$ cat src/rtl/bsg_dmc_pearl_pkg.sv
`default_nettype none
// ============================================================================
// Module      : bsg_dmc_pearl_pkg
// Description : Trace-entry types for the DMC UI trace driver.
// Revision    : 1.0 - initial release
// ============================================================================
package bsg_dmc_pearl_pkg;

    typedef enum logic [1:0] {
        TRACE_CMD_WR = 2'd0,
        TRACE_CMD_RD = 2'd1,
        TRACE_DATA   = 2'd2
    } trace_op_e;

    localparam int C_TRACE_ADDR_WIDTH = 28;
    localparam int C_TRACE_DATA_WIDTH = 32;

    // Entry layout for the default UI geometry; other widths slice the same {op, addr, data} order.
    typedef struct packed {
        trace_op_e                      op;
        logic [C_TRACE_ADDR_WIDTH-1:0]  addr;
        logic [C_TRACE_DATA_WIDTH-1:0]  data;
    } trace_entry_s;

endpackage
`default_nettype wire

$ cat src/rtl/bsg_dmc_pkg.sv
`default_nettype none
// ============================================================================
// Module      : bsg_dmc_pkg
// Description : Shared DMC user-interface types (app_cmd encoding).
// Revision    : 1.0 - initial release
// ============================================================================
package bsg_dmc_pkg;

    typedef enum logic [2:0] {
        APP_CMD_WR = 3'b000,
        APP_CMD_RD = 3'b001
    } app_cmd_e;

endpackage
`default_nettype wire

$ cat src/rtl/bsg_fifo_1r1w_small.sv
`default_nettype none
// ============================================================================
// Module      : bsg_fifo_1r1w_small
// Description : Small register FIFO, ready-then-valid input, valid/yumi output.
// Revision    : 1.0 - initial release
// ============================================================================
module bsg_fifo_1r1w_small #(
    parameter int WIDTH = 32,
    parameter int ELS   = 16
) (
    input  logic             i_clk,
    input  logic             i_rst_n,
    input  logic             i_v,
    input  logic [WIDTH-1:0] i_data,
    output logic             o_ready,
    output logic             o_v,
    output logic [WIDTH-1:0] o_data,
    input  logic             i_yumi
);

    localparam int c_ptr_w = (ELS > 1) ? $clog2(ELS) : 1;
    localparam int c_cnt_w = $clog2(ELS + 1);
    localparam logic [c_ptr_w-1:0] c_last_ptr = c_ptr_w'(ELS - 1);
    localparam logic [c_cnt_w-1:0] c_full_cnt = c_cnt_w'(ELS);

    logic [WIDTH-1:0]   r_mem [ELS];
    logic [c_ptr_w-1:0] r_rd_ptr;
    logic [c_ptr_w-1:0] r_wr_ptr;
    logic [c_cnt_w-1:0] r_count;
    logic               w_push;
    logic               w_pop;

    // A pop frees the slot in the same cycle, so a full FIFO can still take a push.
    assign o_ready = (r_count != c_full_cnt) | i_yumi;
    assign o_v     = (r_count != '0);
    assign o_data  = r_mem[r_rd_ptr];
    assign w_push  = i_v & o_ready;
    assign w_pop   = i_yumi & o_v;

    always_ff @(posedge i_clk or negedge i_rst_n) begin
        if (!i_rst_n) begin
            r_rd_ptr <= '0;
            r_wr_ptr <= '0;
            r_count  <= '0;
        end else begin
            if (w_push) r_wr_ptr <= (r_wr_ptr == c_last_ptr) ? '0 : r_wr_ptr + c_ptr_w'(1);
            if (w_pop)  r_rd_ptr <= (r_rd_ptr == c_last_ptr) ? '0 : r_rd_ptr + c_ptr_w'(1);
            r_count <= r_count + c_cnt_w'(w_push) - c_cnt_w'(w_pop);
        end
    end

    always_ff @(posedge i_clk) begin
        if (w_push) r_mem[r_wr_ptr] <= i_data;
    end

endmodule
`default_nettype wire

$ cat src/rtl/bsg_dmc_ui_trace_driver.sv
`default_nettype none
// ============================================================================
// Module      : bsg_dmc_ui_trace_driver
// Description : Replays trace entries onto the DMC app_* UI; buffers read returns.
// Revision    : 1.0 - initial release
// ============================================================================
module bsg_dmc_ui_trace_driver
    import bsg_dmc_pkg::*;
    import bsg_dmc_pearl_pkg::*;
#(
    parameter int UI_ADDR_WIDTH = 28,
    parameter int UI_DATA_WIDTH = 32,
    parameter int UI_BURST_LEN  = 8,
    parameter int RFIFO_ELS     = 16
) (
    input  logic                          ui_clk_i,
    input  logic                          ui_reset_n_i,
    input  logic                          init_calib_complete_i,
    input  logic                          trace_v_i,
    input  logic [2+UI_ADDR_WIDTH+UI_DATA_WIDTH-1:0] trace_data_i,
    output logic                          trace_ready_o,
    output logic [UI_ADDR_WIDTH-1:0]      app_addr_o,
    output logic [2:0]                    app_cmd_o,
    output logic                          app_en_o,
    input  logic                          app_rdy_i,
    output logic                          app_wdf_wren_o,
    output logic [UI_DATA_WIDTH-1:0]      app_wdf_data_o,
    output logic [(UI_DATA_WIDTH>>3)-1:0] app_wdf_mask_o,
    output logic                          app_wdf_end_o,
    input  logic                          app_wdf_rdy_i,
    input  logic                          app_rd_data_valid_i,
    input  logic [UI_DATA_WIDTH-1:0]      app_rd_data_i,
    input  logic                          app_rd_data_end_i,
    output logic                          rd_v_o,
    output logic [UI_DATA_WIDTH-1:0]      rd_data_o,
    input  logic                          rd_yumi_i,
    output logic [2:0]                    err_o
);

    localparam int c_trace_w = 2 + UI_ADDR_WIDTH + UI_DATA_WIDTH;
    localparam int c_beat_w  = (UI_BURST_LEN > 1) ? $clog2(UI_BURST_LEN) : 1;
    localparam int c_cred_w  = $clog2(RFIFO_ELS + 1);
    localparam logic [c_beat_w-1:0] c_last_beat  = c_beat_w'(UI_BURST_LEN - 1);
    localparam logic [c_cred_w-1:0] c_burst_cred = c_cred_w'(UI_BURST_LEN);
    localparam logic [c_cred_w-1:0] c_full_cred  = c_cred_w'(RFIFO_ELS);

    localparam logic [1:0] S_IDLE  = 2'd0;
    localparam logic [1:0] S_CMD   = 2'd1;
    localparam logic [1:0] S_WDATA = 2'd2;

    if (RFIFO_ELS < UI_BURST_LEN) begin : g_els_check
        $error("RFIFO_ELS must be >= UI_BURST_LEN");
    end

    logic [1:0]               r_state;
    logic [1:0]               w_state_nxt;
    logic                     r_live;
    logic [UI_ADDR_WIDTH-1:0] r_addr;
    logic                     r_cmd_rd;
    logic [c_cred_w-1:0]      r_credits;
    logic                     r_wren;
    logic                     r_wend;
    logic [UI_DATA_WIDTH-1:0] r_wdata;
    logic [c_beat_w-1:0]      r_beat_cnt;
    logic [c_beat_w-1:0]      r_rd_cnt;
    logic [2:0]               r_err;

    logic [1:0]               w_op;
    logic [UI_ADDR_WIDTH-1:0] w_addr;
    logic [UI_DATA_WIDTH-1:0] w_data;
    logic                     w_trace_fire, w_is_cmd, w_is_data;
    logic                     w_cmd_fire, w_wdf_fire, w_beat_load, w_proto_err, w_rd_grant;
    logic                     w_fifo_ready;

    assign w_op   = trace_data_i[c_trace_w-1 -: 2];
    assign w_addr = trace_data_i[UI_DATA_WIDTH +: UI_ADDR_WIDTH];
    assign w_data = trace_data_i[UI_DATA_WIDTH-1:0];

    assign w_trace_fire = trace_v_i & trace_ready_o;
    assign w_is_cmd     = (w_op == TRACE_CMD_WR) | (w_op == TRACE_CMD_RD);
    assign w_is_data    = (w_op == TRACE_DATA);
    assign w_cmd_fire   = app_en_o & app_rdy_i;
    assign w_wdf_fire   = r_wren & app_wdf_rdy_i;
    assign w_beat_load  = w_trace_fire & (r_state == S_WDATA) & w_is_data;
    assign w_rd_grant   = w_cmd_fire & r_cmd_rd;
    assign w_proto_err  = w_trace_fire & (((r_state == S_IDLE) & ~w_is_cmd) |
                                          ((r_state == S_WDATA) & ~w_is_data));

    always_ff @(posedge ui_clk_i or negedge ui_reset_n_i) begin
        if (!ui_reset_n_i) r_state <= S_IDLE;
        else               r_state <= w_state_nxt;
    end

    always_comb begin
        w_state_nxt = r_state;
        case (r_state)
            S_IDLE:  if (w_trace_fire & w_is_cmd) w_state_nxt = S_CMD;
            S_CMD:   if (w_cmd_fire) w_state_nxt = r_cmd_rd ? S_IDLE : S_WDATA;
            S_WDATA: if (w_wdf_fire & r_wend) w_state_nxt = S_IDLE;
            default: w_state_nxt = S_IDLE;
        endcase
    end

    // Once the end beat sits in the output register no further entry is taken.
    always_comb begin
        trace_ready_o = 1'b0;
        app_en_o      = 1'b0;
        case (r_state)
            S_IDLE:  trace_ready_o = init_calib_complete_i & r_live;
            S_CMD:   app_en_o      = ~r_cmd_rd | (r_credits >= c_burst_cred);
            S_WDATA: trace_ready_o = (~r_wren | app_wdf_rdy_i) & ~r_wend;
            default: trace_ready_o = 1'b0;
        endcase
    end

    always_ff @(posedge ui_clk_i or negedge ui_reset_n_i) begin
        if (!ui_reset_n_i) begin
            r_live     <= 1'b0;
            r_addr     <= '0;
            r_cmd_rd   <= 1'b0;
            r_credits  <= c_full_cred;
            r_wren     <= 1'b0;
            r_wend     <= 1'b0;
            r_wdata    <= '0;
            r_beat_cnt <= '0;
            r_rd_cnt   <= '0;
            r_err      <= '0;
        end else begin
            r_live <= 1'b1;
            if ((r_state == S_IDLE) && w_trace_fire && w_is_cmd) begin
                r_addr     <= w_addr;
                r_cmd_rd   <= (w_op == TRACE_CMD_RD);
                r_beat_cnt <= '0;
            end
            if (w_beat_load) begin
                r_wren     <= 1'b1;
                r_wdata    <= w_data;
                r_wend     <= (r_beat_cnt == c_last_beat);
                r_beat_cnt <= (r_beat_cnt == c_last_beat) ? '0 : r_beat_cnt + c_beat_w'(1);
            end else if (w_wdf_fire) begin
                r_wren <= 1'b0;
                r_wend <= 1'b0;
            end
            // Credits track free FIFO slots not yet promised to an issued read.
            r_credits <= r_credits + c_cred_w'(rd_yumi_i) - (w_rd_grant ? c_burst_cred : '0);
            if (app_rd_data_valid_i) begin
                r_rd_cnt <= (r_rd_cnt == c_last_beat) ? '0 : r_rd_cnt + c_beat_w'(1);
                if (app_rd_data_end_i != (r_rd_cnt == c_last_beat)) r_err[1] <= 1'b1;
                if (!w_fifo_ready) r_err[2] <= 1'b1;
            end
            if (w_proto_err) r_err[0] <= 1'b1;
        end
    end

    bsg_fifo_1r1w_small #(
        .WIDTH (UI_DATA_WIDTH),
        .ELS   (RFIFO_ELS)
    ) u_rfifo (
        .i_clk   (ui_clk_i),
        .i_rst_n (ui_reset_n_i),
        .i_v     (app_rd_data_valid_i),
        .i_data  (app_rd_data_i),
        .o_ready (w_fifo_ready),
        .o_v     (rd_v_o),
        .o_data  (rd_data_o),
        .i_yumi  (rd_yumi_i)
    );

    assign app_addr_o     = r_addr;
    assign app_cmd_o      = r_cmd_rd ? APP_CMD_RD : APP_CMD_WR;
    assign app_wdf_wren_o = r_wren;
    assign app_wdf_data_o = r_wdata;
    assign app_wdf_mask_o = '0;
    assign app_wdf_end_o  = r_wend;
    assign err_o          = r_err;

endmodule
`default_nettype wire

$ cat config.mk
export PLATFORM = ihp-sg13g2
export DESIGN_NAME = bsg_dmc_ui_trace_driver
export DESIGN_NICKNAME = d
export VERILOG_FILES = /design/src/rtl/bsg_dmc_pearl_pkg.sv /design/src/rtl/bsg_dmc_pkg.sv /design/src/rtl/bsg_fifo_1r1w_small.sv /design/src/rtl/bsg_dmc_ui_trace_driver.sv
export SDC_FILE = /design/constraint.sdc
export NUM_CORES = 1
export LEC_CHECK = 0
export ABC_AREA = 1
export ABC_CLOCK_PERIOD_IN_PS = 2950
export BUFFER_PORTS_ARGS = -buffer_cell sg13g2_buf_2
export CAP_MARGIN = 0
export CORE_MARGIN = 30
export CORE_UTILIZATION = 35
export DETAILED_ROUTE_END_ITERATION = 16
export GPL_TIMING_DRIVEN = 0
export RECOVER_POWER = 50
export SYNTH_ARGS = -nofsm -noshare
export SYNTH_HDL_FRONTEND = slang
export SYNTH_SLANG_ARGS = --single-unit
$ cat constraint.sdc
create_clock -name ui_clk_i -period 2.95 [get_ports ui_clk_i]
set_input_delay 0.59 -clock ui_clk_i [delete_from_list [all_inputs] [get_ports ui_clk_i]]
set_output_delay 0.59 -clock ui_clk_i [all_outputs]
set_load 0.1 [all_outputs]
==> summary.md <==
| Metric | Value |
|---|---|
| Max cap viols | `0` |
| Comb pwr share | `between 30% and 40%` |
| Clk sinks | `605` |
| Post-route cell area | `roughly 0.065 mm^2` |
| Die X-Extent | `456 um` |
| DRC Markers | `0` |
| Psw | `14.4 mW` |
| Compound-Gate Fraction of Synth Area | `13.2%` |
| Vias | `~26000` |
| GR Util All Layers | `10.9%` |
| Metal2 Wirelength | `75.1 mm` |
| RD Place Congestion | `0.566` |
| Status | `complete, but fails checks` |
| Setup Skew | `0.0110 ns` |
| DRT Wirelength | `179 mm` |
| Area leader, netlist | `dfrbpq_1` |
| FP Rows | `104` |
| DR WL/cell | `45.0 um` |
| Crit Path Max Fanout | `8` |
| Post-Syn Area per Cell | `18.8 um^2` |
| Grt Metal4 use | `2.00%` |
| Max-fanout violation count | `1` |
| Vias in the first global route | `24862` |
| WS Path Type | `reg2out` |
| Yosys cell types | `31` |
| Final core occ | `42.2%` |
| Sw frac | `35.9%` |
| Clock slew at reported path FFs | `0.03 ns` |
| Fin nets | `4087` |
| Post-Syn Area | `0.0548 mm^2` |
| Grt ovf | `0` |
| Setup-failing EPs final | `0` |
| Via density | `6.41` |
| ANT nets after route | `0` |
| Critical Path Sink Type | `output pin` |
| Final Hold Viols | `0` |
| Worst-Skew Late Latency | `0.34 ns` |
| WL Metal3 | `85.0 mm` |
| Worst hold path type | `reg2reg` |
| WL Metal4 | `18.1 mm` |
| Ys flop type | `dfrbpq_1` |
| Pre-antenna DRT Iters | `5` |
| Final worst slack | `0.0524 ns` |
| Maximum clock path buffer count | `3` |
| # Taps | `0` |
| First-pass GRT wire length | `240 mm` |
| Internal power | `25.7 mW` |
| Routing usage on Metal2 | `a little under a quarter` |
| Simple-Gate Fraction of Synth Area | `18.8%` |
| Synth top cells by count | `dfrbpq_1, o21ai_1, nand2_2, nand2_1, nand3_1` |
| Share of the yosys chip area belonging to registers | `54.1%` |
| 1st-iter DRT viols | `~2400` |
| Number of synthesis warnings | `1` |
| Sequential power share | `44.1%` |
| H-tree depth | `4` |
| FF/Latch Area | `0.0296 mm^2` |
| Worst hold endpoint | `r_credits[0]` |
| GRT busiest layer | `Metal2` |
| Die H | `456 um` |
| Die ar. | `approximately 0.21 mm^2` |
| Hold Path Depth | `1` |
| TritonCTS clock tree | `done` |
| Cts-stage hold buffer count | `0` |
| CP Data Required Time | `between 2 and 2.5 ns` |
| Synth area leaders | `dfrbpq_1, o21ai_1, nand2_2` |
| CTS root buf | `buf_16` |
| Post-Synthesis Cells | `between 2000 and 3000` |
| Area of the multi-input gates | `0.0190 mm^2` |
| Overall power | `just over 40 mW` |
| Failing checks | `max-fanout violations` |
| Hpwl dp | `141 mm` |
| Reg-to-reg slack, setup | `~0.15 ns` |
| Synthesis-to-finish area growth | `19.6%` |
| Initial antenna violation count | `0` |
| Dominant cell by count in the synthesized netlist | `dfrbpq_1` |
| Xor and xnor fraction of the mapped netlist area | `less than 1%` |
| IO Port Bufs | `201` |
| Worst R2R End | `u_rfifo.r_mem[0][30]` |
| Starting Density | `35.3%` |
| Post-synthesis mux area share | `2.22%` |
| CP arrival | `2.31 ns` |
| Number of diodes | `0` |
| Worst Min Path Start | `r_credits[0]` |
| R2R depth | `15` |
| Synth top area share | `between 50% and 60%` |
| Tmin final | `2.90 ns` |
| Cts bufs inserted | `just over 90` |
| Worst slack at placement | `-0.261 ns` |
| # IOs | `210` |
| Pins over their slew limit | `0` |
| Largest family of logic cells by synthesized area | `simple AND/OR/NAND/NOR gates` |
| Metal3 Track Usage GR | `18.9%` |
| Worst-margin pin slew | `around 0.75 ns` |
| Worst vdd ir | `24.1 mV` |
| Pwr dens | `approximately 600 mW/mm^2` |
| Largest net degree at the start of global routing | `17` |
| P_leak | `6040 nW` |
| Post-DP Area | `0.0622 mm^2` |
| Slew margin rel. | `70.2%` |
| Total core area | `0.155 mm^2` |
| Highest Clock Rate | `345 MHz` |
| Final Cycle Share | `98.2%` |
| Clock share of power | `18.4%` |
| #FFs+latches synth | `between 600 and 700` |
| Layout cell share with drive strength beyond 1 | `between 20 and 25%` |
| Startpoint types | `register` |
| Fillers | `~9400` |
| R2r startpoint | `u_rfifo.r_count[2]` |
| Setup TNS | `0 ns` |
==> metal layers <==
layer / part of all wire (%) / vias to the layer above
Metal2: 42 / 12192
Metal1: - / 11936
Metal3: 47 / 1349
Metal4: 10 / 84
Metal5: 0.61 / -
==> repair_timing <==
| action | in CTS | in global routing |
|---|---|---|
| gates resized for setup | 93 | 52 |
| endpoints found under the setup margin | 32 | 47 |
| setup buffers | 0 | 0 |
| pin swaps | 1 | 3 |
| hold endpoints to repair | 0 | 0 |
==> cell families after synthesis <==
family,after synthesis
simple gates,1125
mux,67
flops,605
compound gates,762
buf+inv,332
other cells,2
xor+xnor,19
==> worst max-delay path by stage <==
| stage | start | endpoint | slack [ns] |
|---|---|---|---|
| 5_1_grt | u_rfifo.r_rd_ptr[0] | rd_data_o[21] | -0.005 |
| 3_5_place_dp | rd_yumi_i | u_rfifo.r_mem[14][7] | -0.26 |
| 4_1_cts | u_rfifo.r_rd_ptr[1] | rd_data_o[25] | 0.002 |
| 2_1_floorplan | u_rfifo.r_rd_ptr[0] | rd_data_o[5] | 0.81 |
| 6_report | u_rfifo.r_rd_ptr[0] | rd_data_o[24] | 0.05 |
| 3_3_place_gp | u_rfifo.r_rd_ptr[3] | rd_data_o[23] | 0.33 |
==> power by group through the flow <==
stage	logic [mW]	clock network [mW]	registers [mW]
after floorplan	8.16	0	18.7
after global placement	13.7	0	17.7
after detailed placement	14.6	0	17.8
after CTS	15.0	7.37	17.7
after global routing	15.9	7.66	18.0
final	15.0	7.41	17.7
==> placed cells by master, fill, tap and decap left out <==
| cell | Yosys | final |
|---|---|---|
| mux2_1 | 67 | 67 |
| inv_1 | 44 | 44 |
| nand3_1 | 217 | 217 |
| dlygate4sd2_1 | 20 | 20 |
| inv_2 | 5 | 5 |
| tielo | 1 | 6 |
| nand2_2 | 361 | 358 |
| o21ai_1 | 581 | 581 |
| nand2b_1 | 182 | 182 |
| nor2b_1 | 18 | 18 |
| and2_1 | 3 | 3 |
| tiehi | 1 | 513 |
| xnor2_1 | 13 | 13 |
| nor2_1 | 57 | 61 |
| a21o_1 | 7 | 7 |
| xor2_1 | 6 | 6 |
| nor3_1 | 11 | 11 |
| nand2_1 | 262 | 265 |
| buf_8 | 60 | 39 |
| buf_1 | 68 | 390 |
| a22oi_1 | 42 | 42 |
| inv_4 | 18 | 18 |
| nand4_1 | 6 | 6 |
| dfrbpq_1 | 605 | 605 |
| a21oi_1 | 95 | 96 |
| nor2_2 | 8 | 4 |
| a221oi_1 | 36 | 36 |
| buf_16 | 63 | 136 |
| buf_2 | 39 | 189 |
| buf_4 | 15 | 49 |
==> flip-flops by register name, summed over array words and instances (netlist names), 2 cells and up <==
register,cells
app_wdf_data_o,32
u_rfifo.r_rd_ptr,4
app_addr_o,28
r_beat_cnt,3
u_rfifo.r_wr_ptr,4
err_o,3
r_credits,5
u_rfifo.r_count,5
u_rfifo.r_mem,512
r_rd_cnt,3
r_state,2
==> worst max-delay path, stage by stage, from the launching register on <==
cell	delay, ns
dfrbpq_1	0.18
buf_4	0.09
buf_2	0.12
buf_4	0.12
buf_2	0.20
buf_2	0.20
buf_4	0.19
a21oi_1	0.09
a221oi_1	0.20
a21oi_1	0.14
o21ai_1	0.06
nand2_1	0.14
buf_2	0.23
==> cell type report <==
class | instances | area share, %
repair buffers | 460 | 6.26
plain buffers | 265 | 6.28
flip-flops and latches | 605 | 45.3
tie cells | 519 | 5.75
multi-input cells | 1973 | 29.0
clock buffers | 98 | 6.75
inverters | 67 | 0.720
==> through the flow <==
stage / cells / hold WS (ns)
floorplan: 3429 / 0.249
global placement: 3630 / 0.258
detailed placement: 3889 / 0.270
CTS: 3987 / 0.280
global route: 3987 / 0.284
finish: 3987 / 0.271
Note: power is estimated with default switching activity, not from simulation.
